File: src/rtl/hasti_arb_ctrl.sv
// hasti_arb_ctrl: round-robin address-phase arbiter and stall control for the shared HASTI slave port.
// Build option: define HASTI_ARB_LOCK_EN to let the last issued master keep the bus while hmastlock is held.
module hasti_arb_ctrl #(
    parameter int NUM_M = 2
) (
    input  logic               hclk,
    input  logic               hreset,
    input  logic [NUM_M-1:0]   m_hsel,
    input  logic [2*NUM_M-1:0] m_htrans,
    input  logic [NUM_M-1:0]   m_hmastlock,
    input  logic               s_hreadyout,
    output logic [NUM_M-1:0]   m_hreadyout,
    output logic [NUM_M-1:0]   capture,
    output logic [NUM_M-1:0]   addr_sel,
    output logic               addr_from_buf,
    output logic               s_trans_vld,
    output logic [NUM_M-1:0]   dphase_sel
);
    localparam int IW = (NUM_M > 1) ? $clog2(NUM_M) : 1;

    logic [NUM_M-1:0] pending;
    logic [NUM_M-1:0] trans_act;
    logic [NUM_M-1:0] access;
    logic [NUM_M-1:0] req;
    logic [NUM_M-1:0] win_oh;
    logic [NUM_M-1:0] sel_q;
    logic [IW-1:0]    rr_ptr;
    logic [IW-1:0]    rr_win;
    logic [IW-1:0]    winner;
    logic             from_buf_q;
    logic             vld_q;
    logic             any_req;
    logic             found;

    always_comb begin
        trans_act = '0;
        for (int i = 0; i < NUM_M; i++) begin
            trans_act[i] = m_htrans[2*i+1];
        end
    end

    // A pending master is held off until its buffered transfer's data phase completes.
    assign m_hreadyout = (dphase_sel & {NUM_M{s_hreadyout}}) | (~dphase_sel & ~pending);
    assign access      = m_hsel & trans_act & m_hreadyout;
    assign req         = pending | access;
    assign any_req     = |req;

    always_comb begin
        rr_win = rr_ptr;
        found  = 1'b0;
        for (int k = 0; k < NUM_M; k++) begin
            if (!found && req[(int'(rr_ptr) + k) % NUM_M]) begin
                rr_win = IW'((int'(rr_ptr) + k) % NUM_M);
                found  = 1'b1;
            end
        end
    end

`ifdef HASTI_ARB_LOCK_EN
    logic          lock_vld;
    logic [IW-1:0] lock_idx;
    logic          locked;

    assign locked = lock_vld & m_hmastlock[lock_idx] & req[lock_idx];
    assign winner = locked ? lock_idx : rr_win;

    // Lock owner is the master issued on the last accepted address phase; an idle issue clears it.
    always_ff @(posedge hclk or posedge hreset) begin
        if (hreset) begin
            lock_vld <= 1'b0;
            lock_idx <= '0;
        end else if (s_hreadyout) begin
            lock_vld <= any_req;
            lock_idx <= winner;
        end
    end
`else
    logic unused_hmastlock;

    assign unused_hmastlock = ^m_hmastlock;
    assign winner           = rr_win;
`endif

    assign win_oh = NUM_M'(1) << winner;

    always_comb begin
        capture       = '0;
        addr_sel      = sel_q;
        addr_from_buf = from_buf_q;
        s_trans_vld   = vld_q;
        if (hreset) begin
            addr_sel      = NUM_M'(1);
            addr_from_buf = 1'b0;
            s_trans_vld   = 1'b0;
        end else if (s_hreadyout) begin
            capture       = access & ~win_oh;
            s_trans_vld   = any_req;
            addr_from_buf = any_req & pending[winner];
            if (any_req) begin
                addr_sel = win_oh;
            end
        end else begin
            // Slave stalled: nothing is issued, so every new access must be buffered.
            capture = access;
        end
    end

    always_ff @(posedge hclk or posedge hreset) begin
        if (hreset) begin
            pending    <= '0;
            rr_ptr     <= '0;
            dphase_sel <= '0;
            sel_q      <= NUM_M'(1);
            from_buf_q <= 1'b0;
            vld_q      <= 1'b0;
        end else if (s_hreadyout) begin
            sel_q      <= addr_sel;
            from_buf_q <= addr_from_buf;
            vld_q      <= s_trans_vld;
            if (any_req) begin
                pending    <= (pending | capture) & ~win_oh;
                dphase_sel <= win_oh;
                rr_ptr     <= (int'(winner) == NUM_M - 1) ? '0 : winner + IW'(1);
            end else begin
                pending    <= pending | capture;
                dphase_sel <= '0;
            end
        end else begin
            pending <= pending | capture;
        end
    end
endmodule

File: config.mk
export PLATFORM = asap7
export DESIGN_NAME = hasti_arb_ctrl
export DESIGN_NICKNAME = d
export VERILOG_FILES = /design/src/rtl/hasti_arb_ctrl.sv
export SDC_FILE = /design/constraint.sdc
export NUM_CORES = 1
export LEC_CHECK = 0
export ABC_AREA = 1
export BUFFER_PORTS_ARGS = -buffer_cell BUFx4_ASAP7_75t_R
export CAP_MARGIN = 20
export CORE_UTILIZATION = 55
export CORNER = TC
export DETAILED_ROUTE_END_ITERATION = 16
export GPL_ROUTABILITY_DRIVEN = 0
export GPL_TIMING_DRIVEN = 0
export PLACE_DENSITY = 0.84
export RECOVER_POWER = 50
export SYNTH_ARGS = -nofsm -noshare
export SYNTH_HDL_FRONTEND = slang
export SYNTH_SLANG_ARGS = --single-unit
File: constraint.sdc
# times in ps, capacitances in fF
create_clock -name hclk -period 750 [get_ports hclk]
set_clock_uncertainty 15 [all_clocks]
set_input_delay 37.5 -clock hclk [delete_from_list [all_inputs] [get_ports hclk]]
set_output_delay 37.5 -clock hclk [all_outputs]
set_load 5 [all_outputs]
* Word level (Yosys, flattened, before mapping)
Index checks and enable logic that the tools add are counted.
** Storage, ports and cells
- Flip-flop bits (word level) :: 9
- Latch bits :: 0
- Memory bits (writable) :: 0
- Bits in read-only memories :: 0
- Memories kept :: 0
** Cells by class
- $add $sub $neg :: 2
- Multiply operators :: 0
- Div/mod/pow operators :: 0
- $lt $le $gt $ge :: 3
- Eq/ne operators :: 0
- Shift operators :: 1
- Multiplexer cells :: 22
- Bitwise logic cells :: 14
- Reduce and logical (&&, ||, !) cells :: 4
** Operators with widths (number)
- 2-bit two-way mux :: 8
- 1-bit two-way mux :: 14
- 2-bit bitwise AND :: 6
- 2-bit inverter :: 3
- 2-bit bitwise OR :: 3
- 1-bit by 2-bit < comparator with 1-bit output, second input constant :: 2
- 2-bit by 3-bit < comparator with 1-bit output, second input constant :: 1
- 1-bit adder, second input constant :: 2
- 2-bit AND reduction :: 1
- 2-bit OR reduction :: 1
- 1-bit by 1-bit left shift with 2-bit output, first input constant :: 1
- 1-bit bitwise AND :: 1
- 1-bit bitwise AND, first input constant :: 1
- 1-bit logical AND :: 1
- 1-bit zero test :: 1

* Depth between registers and ports, before layout
Gate-level depths: netlist of run 1.
- Depth in word-level cells :: 20
- Gate-level depth with buffers :: 8

* Least setup slack after synthesis of run 1
Ideal clock, no wire load.
- Path type :: register to output
- Start point :: register dphase_sel[0]
- End point :: output port addr_sel[0]
- Arrival time :: 243.6 ps
- Required time :: 697.5 ps
- Setup slack :: 453.9 ps
- Cell stages (with the launch flop) :: 9
- Path buffers :: 0
- Cells stage by stage :: DFFASRHQNx1 -> INVx3 -> NAND2x2 -> AOI21x1 -> OR2x2 -> OAI21x1 -> OAI21x1 -> INVx2 -> NAND2x1
** On the way
- Word-level cells in the longest chain between the ends :: 15
- Elaborated cells between the ends (all ways) :: 20
- Those cells by class :: 1 x shift; 10 x mux; 6 x bitwise; 3 x reduce/logical
** Ends and longest elaborated chain
- start: declaration :: RTL line 17 : output logic [NUM_M-1:0] dphase_sel
- start signal: assignment :: RTL line 122 : dphase_sel <= win_oh;
- 2-bit inverter :: RTL line 43 : assign m_hreadyout = (dphase_sel & {NUM_M{s_hreadyout}}) | (~dphase_sel & ~pending);
- 2-bit bitwise AND :: RTL line 43
- 2-bit bitwise OR * :: RTL line 43
- 2-bit bitwise AND * :: RTL line 44 : assign access = m_hsel & trans_act & m_hreadyout;
- 2-bit bitwise OR * :: RTL line 45 : assign req = pending | access;
- 1-bit two-way mux (implied by the code) (2 in series) :: RTL line 52 : if (!found && req[(int'(rr_ptr) + k) % NUM_M]) begin
- 1-bit two-way mux :: RTL line 52
- 1-bit zero test :: RTL line 52
- 1-bit logical AND :: RTL line 52
- 1-bit two-way mux :: RTL line 52
- 1-bit by 1-bit left shift with 2-bit output :: RTL line 84 : assign win_oh = NUM_M'(1) << winner;
- 2-bit two-way mux * :: RTL line 99 : if (any_req) begin
- 2-bit two-way mux * :: RTL line 95 : end else if (s_hreadyout) begin
- 2-bit two-way mux * :: RTL line 91 : if (hreset) begin
- end: declaration :: RTL line 14 : output logic [NUM_M-1:0] addr_sel,
Every way passes the cells marked *; elsewhere a longest branch is shown, timed or not. The select of a mux whose other input is x is not followed.

* Worst setup path after layout of run 1
- Start point :: register pending[0]
- End point :: output port addr_sel[0]
** On the way
- Word-level cells in the longest chain between the ends :: 15
- Elaborated cells between the ends (all ways) :: 19
- Those cells by class :: 1 x shift; 10 x mux; 5 x bitwise; 3 x reduce/logical
** Ends and longest elaborated chain
- start: declaration :: RTL line 21 : logic [NUM_M-1:0] pending;
- start signal: assignment :: RTL line 121 : pending <= (pending | capture) & ~win_oh;
- start signal: assignment :: RTL line 125 : pending <= pending | capture;
- start signal: assignment :: RTL line 129 : pending <= pending | capture;
- 2-bit inverter :: RTL line 43
- 2-bit bitwise AND :: RTL line 43
- 2-bit bitwise OR :: RTL line 43
- 2-bit bitwise AND :: RTL line 44
- 2-bit bitwise OR * :: RTL line 45
- 1-bit two-way mux (implied by the code) (2 in series) :: RTL line 52
- 1-bit two-way mux :: RTL line 52
- 1-bit zero test :: RTL line 52
- 1-bit logical AND :: RTL line 52
- 1-bit two-way mux :: RTL line 52
- 1-bit by 1-bit left shift with 2-bit output :: RTL line 84
- 2-bit two-way mux * :: RTL line 99
- 2-bit two-way mux * :: RTL line 95
- 2-bit two-way mux * :: RTL line 91
Marked as above.

==> Implementation_results.wiki, run 1 <==
{| class="wikitable"
! Metric !! Value
|-
| Unrepaired setup endpoints after global routing || no
|-
| Startpoint type of the worst setup path || flip-flop
|-
| Total number of placement rows || 14
|-
| Average cell area after synthesis || 0.1325 sq um
|-
| Maximum frequency from static timing analysis || 2736 MHz
|-
| Pleak || 8.744 nW
|-
| Setup Viol. Count Final || 0
|-
| Total half-perimeter wirelength after legalization and detailed placement || 125.9 microns
|-
| Core utilization of the finished layout || 79.90%
|-
| Global-route wire length before repair || 277 microns
|-
| Number of DRC violations after detailed routing || 0
|-
| Peak per-stage delay on the critical path || 80 ps
|-
| Crit Path Category || flip-flop to primary output
|-
| CTS-repair resized insts || 0
|-
| Antenna diode count || 0
|-
| Post-synthesis compound-gate area fraction || 28.30%
|-
| Type of destination of the critical path || primary output
|-
| Filler Cell Count || 78
|-
| Instance count along the most critical hold path || 2
|-
| Largest fanout of any net on the critical path || 4
|-
| Worst-path cell with the longest stage delay || DFFASRHQNx1
|-
| Count of yosys warnings during synthesis || 1
|-
| Detailed-route wire length || 168 microns
|-
| Sinks on Clock Net || 9
|-
| Aggregate global routing overflow || 0
|-
| Clock tree from TritonCTS || done
|-
| Number of synthesized register bits || 9
|-
| CTS clk-pin slew, worst paths || 19 ps
|-
| Worst vdd ir || 2.040 mV
|-
| Period utilization || 48.74%
|-
| Xor/xnor cell area share of the yosys netlist || 0%
|-
| Area of all placed cells without fillers || 12.23 sq um
|-
| Number of buffers added by the clock tree synthesis step || 3
|-
| Number of I/O pins || 21
|-
| Reg2reg start || dphase_sel[0]
|-
| Top post-synthesis cells by area || DFFASRHQNx1 (37%), OAI21x1 (11%), AOI21x1 (10%)
|-
| Height of the die || 6.106 microns
|-
| Synthesized-area fraction occupied by adder cells || 0%
|-
| Total core area || 15.31 sq um
|-
| CTS root buffer || BUFx2
|-
| Total number of vias || 682
|-
| Max H-tree Level || 1
|-
| Worst hold path startpoint || s_hreadyout
|-
| Count of cell types in the netlist || 22
|-
| Number of DRC markers in iteration 0 || 0
|-
| Post-CTS setup-driven buffer insertion count || 0
|-
| Largest net degree at the start of global routing || 16
|-
| Max-cap violation count || 0
|-
| Clock insertion delay at the later pin of the skew report || 39 ps
|-
| Register-to-Register Path Depth || 8
|-
| Number of I/O port buffers || 15
|-
| Simple-Gate Fraction of Synth Area || 24.69%
|-
| Die outline width || 6.106 microns
|-
| Critical Path RT || 698 ps
|-
| Area Growth Syn to Fin || 31.92%
|-
| Count of endpoints failing hold in the final timing report || 0
|-
| Cell area reported after detailed placement || 11.97 sq um
|-
| Sum of negative setup slack || 0 ps
|-
| Routed wire length per instance || 1.344 microns
|-
| Share of the yosys chip area belonging to registers || 36.79%
|-
| Overall global routing resource usage || 6.273%
|-
| Die footprint || 37.28 sq um
|-
| Hold-fix buffers at CTS || 0
|-
| Number of nets in the layout || 109
|-
| Number of nets still failing antenna checks after routing || 0
|-
| Synthesized instance count || 70
|-
| Pre-Repair DR Iteration Count || 1
|-
| Power per standard cell area || 8177 nW/um^2
|-
| Cell area after technology mapping || 9.273 sq um
|-
| Destination of the worst register-to-register timing path || sel_q[0]
|-
| Time the worst path needs with I/O delays and setup || 365.6 ps
|-
| Worst max-slew margin expressed relative to the limit || 59.09%
|-
| Fraction of layout cells with a size suffix above 1 || 38.14%
|-
| Max-slew violation total from the final report || 0
|-
| Per-cell via count in the routed design || 5.456
|-
| Main combinational cell family by area after synthesis || compound AO/OA/AOI/OAI gates
|-
| Sequence of cells on the critical path || NAND2x1, AOI21x1, OR2x2, OAI21x1, OAI21x1, INVx2, NAND2x1, BUFx4
|-
| Most frequent standard cell in the layout excluding fill and tap cells || BUFx4
|-
| Fraction of post-synthesis cell area in the top cell type by area || 36.79%
|-
| Kind of path behind the tightest hold check || input pin to flip-flop
|-
| End of the worst hold path || dphase_sel[1]
|-
| Leading cell types in the layout, fill and taps excluded || BUFx4 (15), INVx1 (9), OAI21x1 (9), DFFASRHQNx1 (9), TIEHIx1 (9)
|-
| Worst-margin pin slew || 130.9 ps
|-
| Via count of the first global-routing pass || 695
|-
| Maximum number of buffers from clock root to sink || 2
|-
| Critical path arrival || 313 ps
|-
| FF-to-FF setup slack || 476 ps
|-
| Dominant cell type by area after synthesis || DFFASRHQNx1
|-
| Result of the run || finished, final reports clean
|-
| Effective utilization at floorplan || 60.57%
|}
[critical path: cells and delay by family (launching register included)]
kind            cells  cell delay (ps)
buf+inv             2               48
compound gates      3               68
simple gates        3               76
flops               1               80
[stage by stage]
stage               setup WS [ps]  cells  hold slack [ps]  power (mW)
finish                      384.4    125            6.977      0.1000
global route                372.8    125            6.802      0.1034
CTS                         383.8    125            6.695      0.1009
detailed placement          430.8    121            46.05     0.09022
global placement            434.1    121            43.12     0.08951
floorplan                   453.9     78            30.68     0.07585
[metal layers]
metal / vias up / GRT usage [%] / wire length, microns / share of wire, %
M1: 266 / - / - / -
M2: 378 / 11.76 / 54 / 32
M3: 27 / 13.40 / 91 / 54
M4: 11 / 2.597 / 15 / 8.9
M5: 0 / 2.791 / 7 / 4.2
M6: 0 / 0 / 0 / 0
M7: - / 0 / 0 / 0
[final cells by class]
class | instances | area (sq um) | share of cell area [%]
multi-input combinational | 46 | 4.913 | 40.17
timing repair buffer | 15 | 1.531 | 12.51
inverter | 11 | 0.5103 | 4.172
clock buffer | 4 | 0.2916 | 2.384
sequential | 9 | 3.412 | 27.89
buffer | 3 | 0.3645 | 2.980
tie | 9 | 0.3937 | 3.218
tap | 28 | 0.8165 | 6.675
[cell usage after synthesis, drive strengths merged]
cell type,n
INV,11
DFFASRHQN,9
OAI21,9
AOI21,8
NOR2,8
NAND2,6
AND2,4
AO21,3
BUF,3
AND3,2
OA21,2
OR2,2
NOR3,1
OAI22,1
TIEHI,1
[kinds of logic after synthesis]
kind of cell,Yosys count
AO/OA/AOI/OAI,23
buffers and inverters,14
flip-flops,9
other,1
AND/OR/NAND/NOR,23
[worst max-delay path by stage]
stage	start	endpoint	cells past startpoint
floorplan	dphase_sel[0]	addr_sel[0]	8
detailed placement	pending[0]	addr_sel[0]	8
finish	pending[0]	addr_sel[0]	8
global route	pending[0]	addr_sel[0]	8
CTS	pending[0]	addr_sel[0]	8
global placement	pending[0]	addr_sel[0]	8
[sequential cells by signal, indices dropped and copies added, names as in the netlist]
| signal | flops |
|---|---|
| dphase_sel | 2 |
| sel_q | 2 |
| rr_ptr | 1 |
| pending | 2 |
| from_buf_q | 1 |
| vld_q | 1 |
[power by group]
part	switching [mW]	internal (mW)
registers	0.00454	0.0221
logic	0.0381	0.0247
clock network	0.00510	0.00539
total	0.0478	0.0523
(Power assumes the default switching activity.)
==> inputs of run 2 (changes only) <==
--- a/config.mk
+++ b/config.mk
@@ -5,15 +5,15 @@
 export SDC_FILE = /design/constraint.sdc
 export NUM_CORES = 1
 export LEC_CHECK = 0
-export ABC_AREA = 1
+export ABC_AREA = 0
 export BUFFER_PORTS_ARGS = -buffer_cell BUFx4_ASAP7_75t_R
 export CAP_MARGIN = 20
-export CORE_UTILIZATION = 55
+export CORE_UTILIZATION = 45
 export CORNER = TC
 export DETAILED_ROUTE_END_ITERATION = 16
 export GPL_ROUTABILITY_DRIVEN = 0
 export GPL_TIMING_DRIVEN = 0
-export PLACE_DENSITY = 0.84
+export PLACE_DENSITY = 0.75
 export RECOVER_POWER = 50
 export SYNTH_ARGS = -nofsm -noshare
 export SYNTH_HDL_FRONTEND = slang
==> constraint.sdc (replaced) <==
# times in ps, capacitances in fF
create_clock -name hclk -period 310 [get_ports hclk]
set_clock_uncertainty 15 [all_clocks]
set_input_delay 15.5 -clock hclk [delete_from_list [all_inputs] [get_ports hclk]]
set_output_delay 15.5 -clock hclk [all_outputs]
set_load 5 [all_outputs]
==> Implementation_results.wiki, run 2 <==
{| class="wikitable"
! Metric !! Value
|-
| Total length of routed M3 wires || 77 microns
|-
| Total number of vias || 712
|-
| Number of I/O port buffers || 15
|-
| Fraction of post-synthesis cell area in the top cell type by area || 39.39%
|-
| CTS clk-pin slew, worst paths || 18 ps
|-
| Die outline width || 6.386 microns
|-
| Number of synthesized register bits || 9
|-
| Effective utilization at floorplan || 49.50%
|-
| Largest net degree at the start of global routing || 12
|-
| Kind of path behind the tightest hold check || input pin to flip-flop
|-
| Crit Path Category || flip-flop to primary output
|-
| Sinks on Clock Net || 9
|-
| Post-synth ARST share || 100.0%
|-
| Routed wire length per instance || 1.276 microns
|-
| Clock insertion delay at the later pin of the skew report || 39 ps
|-
| Dominant cell type by area after synthesis || DFFASRHQNx1
|-
| Xor/xnor cell area share of the yosys netlist || 0%
|-
| Startpoint type of the worst setup path || flip-flop
|-
| Power per standard cell area || 19330 nW/um^2
|-
| Max-cap violation count || 0
|-
| Peak per-stage delay on the critical path || 67 ps
|-
| Registers with the highest flip-flop counts || dphase_sel x2, pending x2, sel_q x2
|-
| Worst max-slew margin expressed relative to the limit || 70.30%
|-
| Number of I/O pins || 21
|-
| Final hold slack || 6.955 ps
|-
| Top post-synthesis cells by area || DFFASRHQNx1 (39%), INVx1 (5.6%), AOI21x1 (5.4%)
|-
| Via count of the first global-routing pass || 681
|-
| Setup Viol. Count Final || 0
|-
| Post-synthesis compound-gate area fraction || 33.00%
|-
| Number of DRC violations after detailed routing || 0
|-
| Average cell area after synthesis || 0.1353 sq um
|-
| Die footprint || 40.78 sq um
|-
| Top metal layer carrying routed signals || M5
|-
| Routed length on M2 || 60 microns
|-
| Period utilization || 96.55%
|-
| Number of buffers added by the clock tree synthesis step || 3
|-
| Result of the run || finished, final reports clean
|-
| Overall global routing resource usage || 5.372%
|-
| Number of nets still failing antenna checks after routing || 0
|-
| Global-route wire length before repair || 278 microns
|-
| Most instantiated library cell after synthesis || INVx1
|-
| Ys flop type || DFFASRHQNx1
|-
| Critical path arrival || 269 ps
|-
| Sequence of cells on the critical path || OA211x2, OR2x2, OAI21x1, AO21x2, BUFx4
|-
| Count of endpoints failing hold in the final timing report || 0
|-
| CTS root buffer || BUFx2
|-
| Maximum frequency from static timing analysis || 3341 MHz
|-
| Synthesized instance count || 64
|-
| Detailed-route wire length || 162 microns
|-
| Height of the die || 6.386 microns
|-
| Antenna diode count || 0
|-
| Pleak || 8.671 nW
|-
| Total core area || 17.50 sq um
|-
| Total number of placement rows || 15
|-
| Worst-margin pin slew || 95.04 ps
|-
| Time the worst path needs with I/O delays and setup || 299.3 ps
|-
| Filler Cell Count || 94
|-
| Aggregate global routing overflow || 0
|-
| Cell area after technology mapping || 8.661 sq um
|-
| Total half-perimeter wirelength after legalization and detailed placement || 126.7 microns
|-
| Area Growth Syn to Fin || 40.73%
|-
| Multi-input logic area || 4.578 sq um
|-
| Sum of negative setup slack || 0 ps
|-
| FF/Latch Area || 3.412 sq um
|-
| Synthesized-area fraction occupied by adder cells || 1.515%
|-
| Top cell types by occurrence after synthesis || INVx1 (11), DFFASRHQNx1 (9), AO21x1 (4), AOI21x1 (4), OAI21x1 (4)
|-
| Pre-Repair DR Iteration Count || 2
|-
| Max H-tree Level || 1
|-
| Number of nets in the layout || 109
|-
| CTS-repair resized insts || 0
|-
| Largest fanout of any net on the critical path || 6
|-
| Leading cell types in the layout, fill and taps excluded || BUFx4 (15), INVx1 (11), BUFx2 (9), DFFASRHQNx1 (9), TIEHIx1 (9)
|-
| Per-cell via count in the routed design || 5.606
|-
| Simple-Gate Fraction of Synth Area || 18.35%
|-
| Fraction of layout cells with a size suffix above 1 || 43.30%
|-
| Most frequent standard cell in the layout excluding fill and tap cells || BUFx4
|-
| Maximum number of buffers from clock root to sink || 2
|-
| Main combinational cell family by area after synthesis || compound AO/OA/AOI/OAI gates
|-
| M4 Wirelength || 17 microns
|-
| Critical Path RT || 280 ps
|-
| Unrepaired setup endpoints after global routing || no
|-
| Clock tree from TritonCTS || done
|-
| Max-slew violation total from the final report || 0
|-
| Count of yosys warnings during synthesis || 1
|-
| Worst vdd ir || 5.601 mV
|-
| Worst-path cell with the longest stage delay || DFFASRHQNx1
|-
| Share of the yosys chip area belonging to registers || 39.39%
|-
| Type of destination of the critical path || primary output
|-
| Number of DRC markers in iteration 0 || 5
|-
| Count of cell types in the netlist || 26
|}
==> run 2: cell types whose count changed after synthesis, moves of 3 or more <==
| cell | change |
|---|---|
| NOR2x1 | -5 |
| OAI21x1 | -5 |
| INVx1 | +3 |
| AO21x1 | +3 |
| AOI21x1 | -4 |
==> run 2: worst max-delay path, delay by kind of cell (launching register included) <==
| kind | cells | cell delay, ps |
|---|---|---|
| AO/OA/AOI/OAI | 3 | 102 |
| AND/OR/NAND/NOR | 1 | 31 |
| buffers and inverters | 1 | 28 |
| flip-flops | 1 | 67 |
==> run 2: worst paths after layout <==
kind / start / end / slack [ps] / cells past startpoint
setup / recovery: dphase_sel[0] / addr_sel[0] / 11 / 5
hold / removal: m_htrans[1] / pending[0] / 7 / 4
setup reg to reg: dphase_sel[0] / rr_ptr / 58 / 5
hold reg to reg: sel_q[1] / sel_q[1] / 44 / 1
max in group asynchronous: hreset / sel_q[0] / 216 / 3
min in group asynchronous: hreset / from_buf_q / 9 / 3
==> run 2: cells by family (layout without fill, tap and decap cells) <==
| logic type | Yosys count | in the layout |
|---|---|---|
| adders and majority gates | 1 | 1 |
| and+or+nand+nor | 16 | 16 |
| AOI/OAI and AO/OA | 24 | 24 |
| other | 1 | 9 |
| buffers and inverters | 13 | 38 |
| DFF | 9 | 9 |
==> run 2: power by group <==
part | switching, mW | internal (mW) | leakage (nW) | total [mW]
combinational | 0.0779 | 0.0703 | 6.90 | 0.148
clock | 0.0119 | 0.0130 | 0.273 | 0.0249
sequential | 0.0106 | 0.0519 | 1.49 | 0.0625
==> run 2: per-layer routing <==
layer	vias to the layer above	track usage (%)
M7	-	0
M6	0	0
M5	0	2.711
M4	14	2.755
M3	54	9.697
M2	368	11.46
M1	276	-
==> run 2: metrics by stage <==
stage               power [mW]  instance area, sq um  utilization, %  setup slack, ps  instances
floorplan               0.1698                 9.010               -            64.69         72
global placement        0.2025                 11.42           65.25            40.10        117
detailed placement      0.2033                 11.42           65.25            39.28        117
CTS                     0.2320                 12.03           68.75            1.738        125
global route            0.2443                 12.19           69.67            1.968        127
finish                  0.2356                 12.19           69.67            10.71        127
==> run 2: repair_timing <==
item / in CTS / in global routing
setup buffers: 2 / 2
endpoints found under the hold margin: 10 / 0
pin swaps: 1 / 1
endpoints found under the setup margin: 1 / 2
hold buffers: 2 / 0
==> run 2: layout make-up <==
| cell class | count | area share, % |
|---|---|---|
| multi-input cells | 41 | 37.56 |
| repair buffers | 21 | 16.51 |
| plain buffers | 2 | 1.196 |
| tie cells | 9 | 3.230 |
| clock buffers | 4 | 2.392 |
| inverters | 11 | 3.947 |
| flip-flops and latches | 9 | 27.99 |
| well taps | 30 | 7.177 |
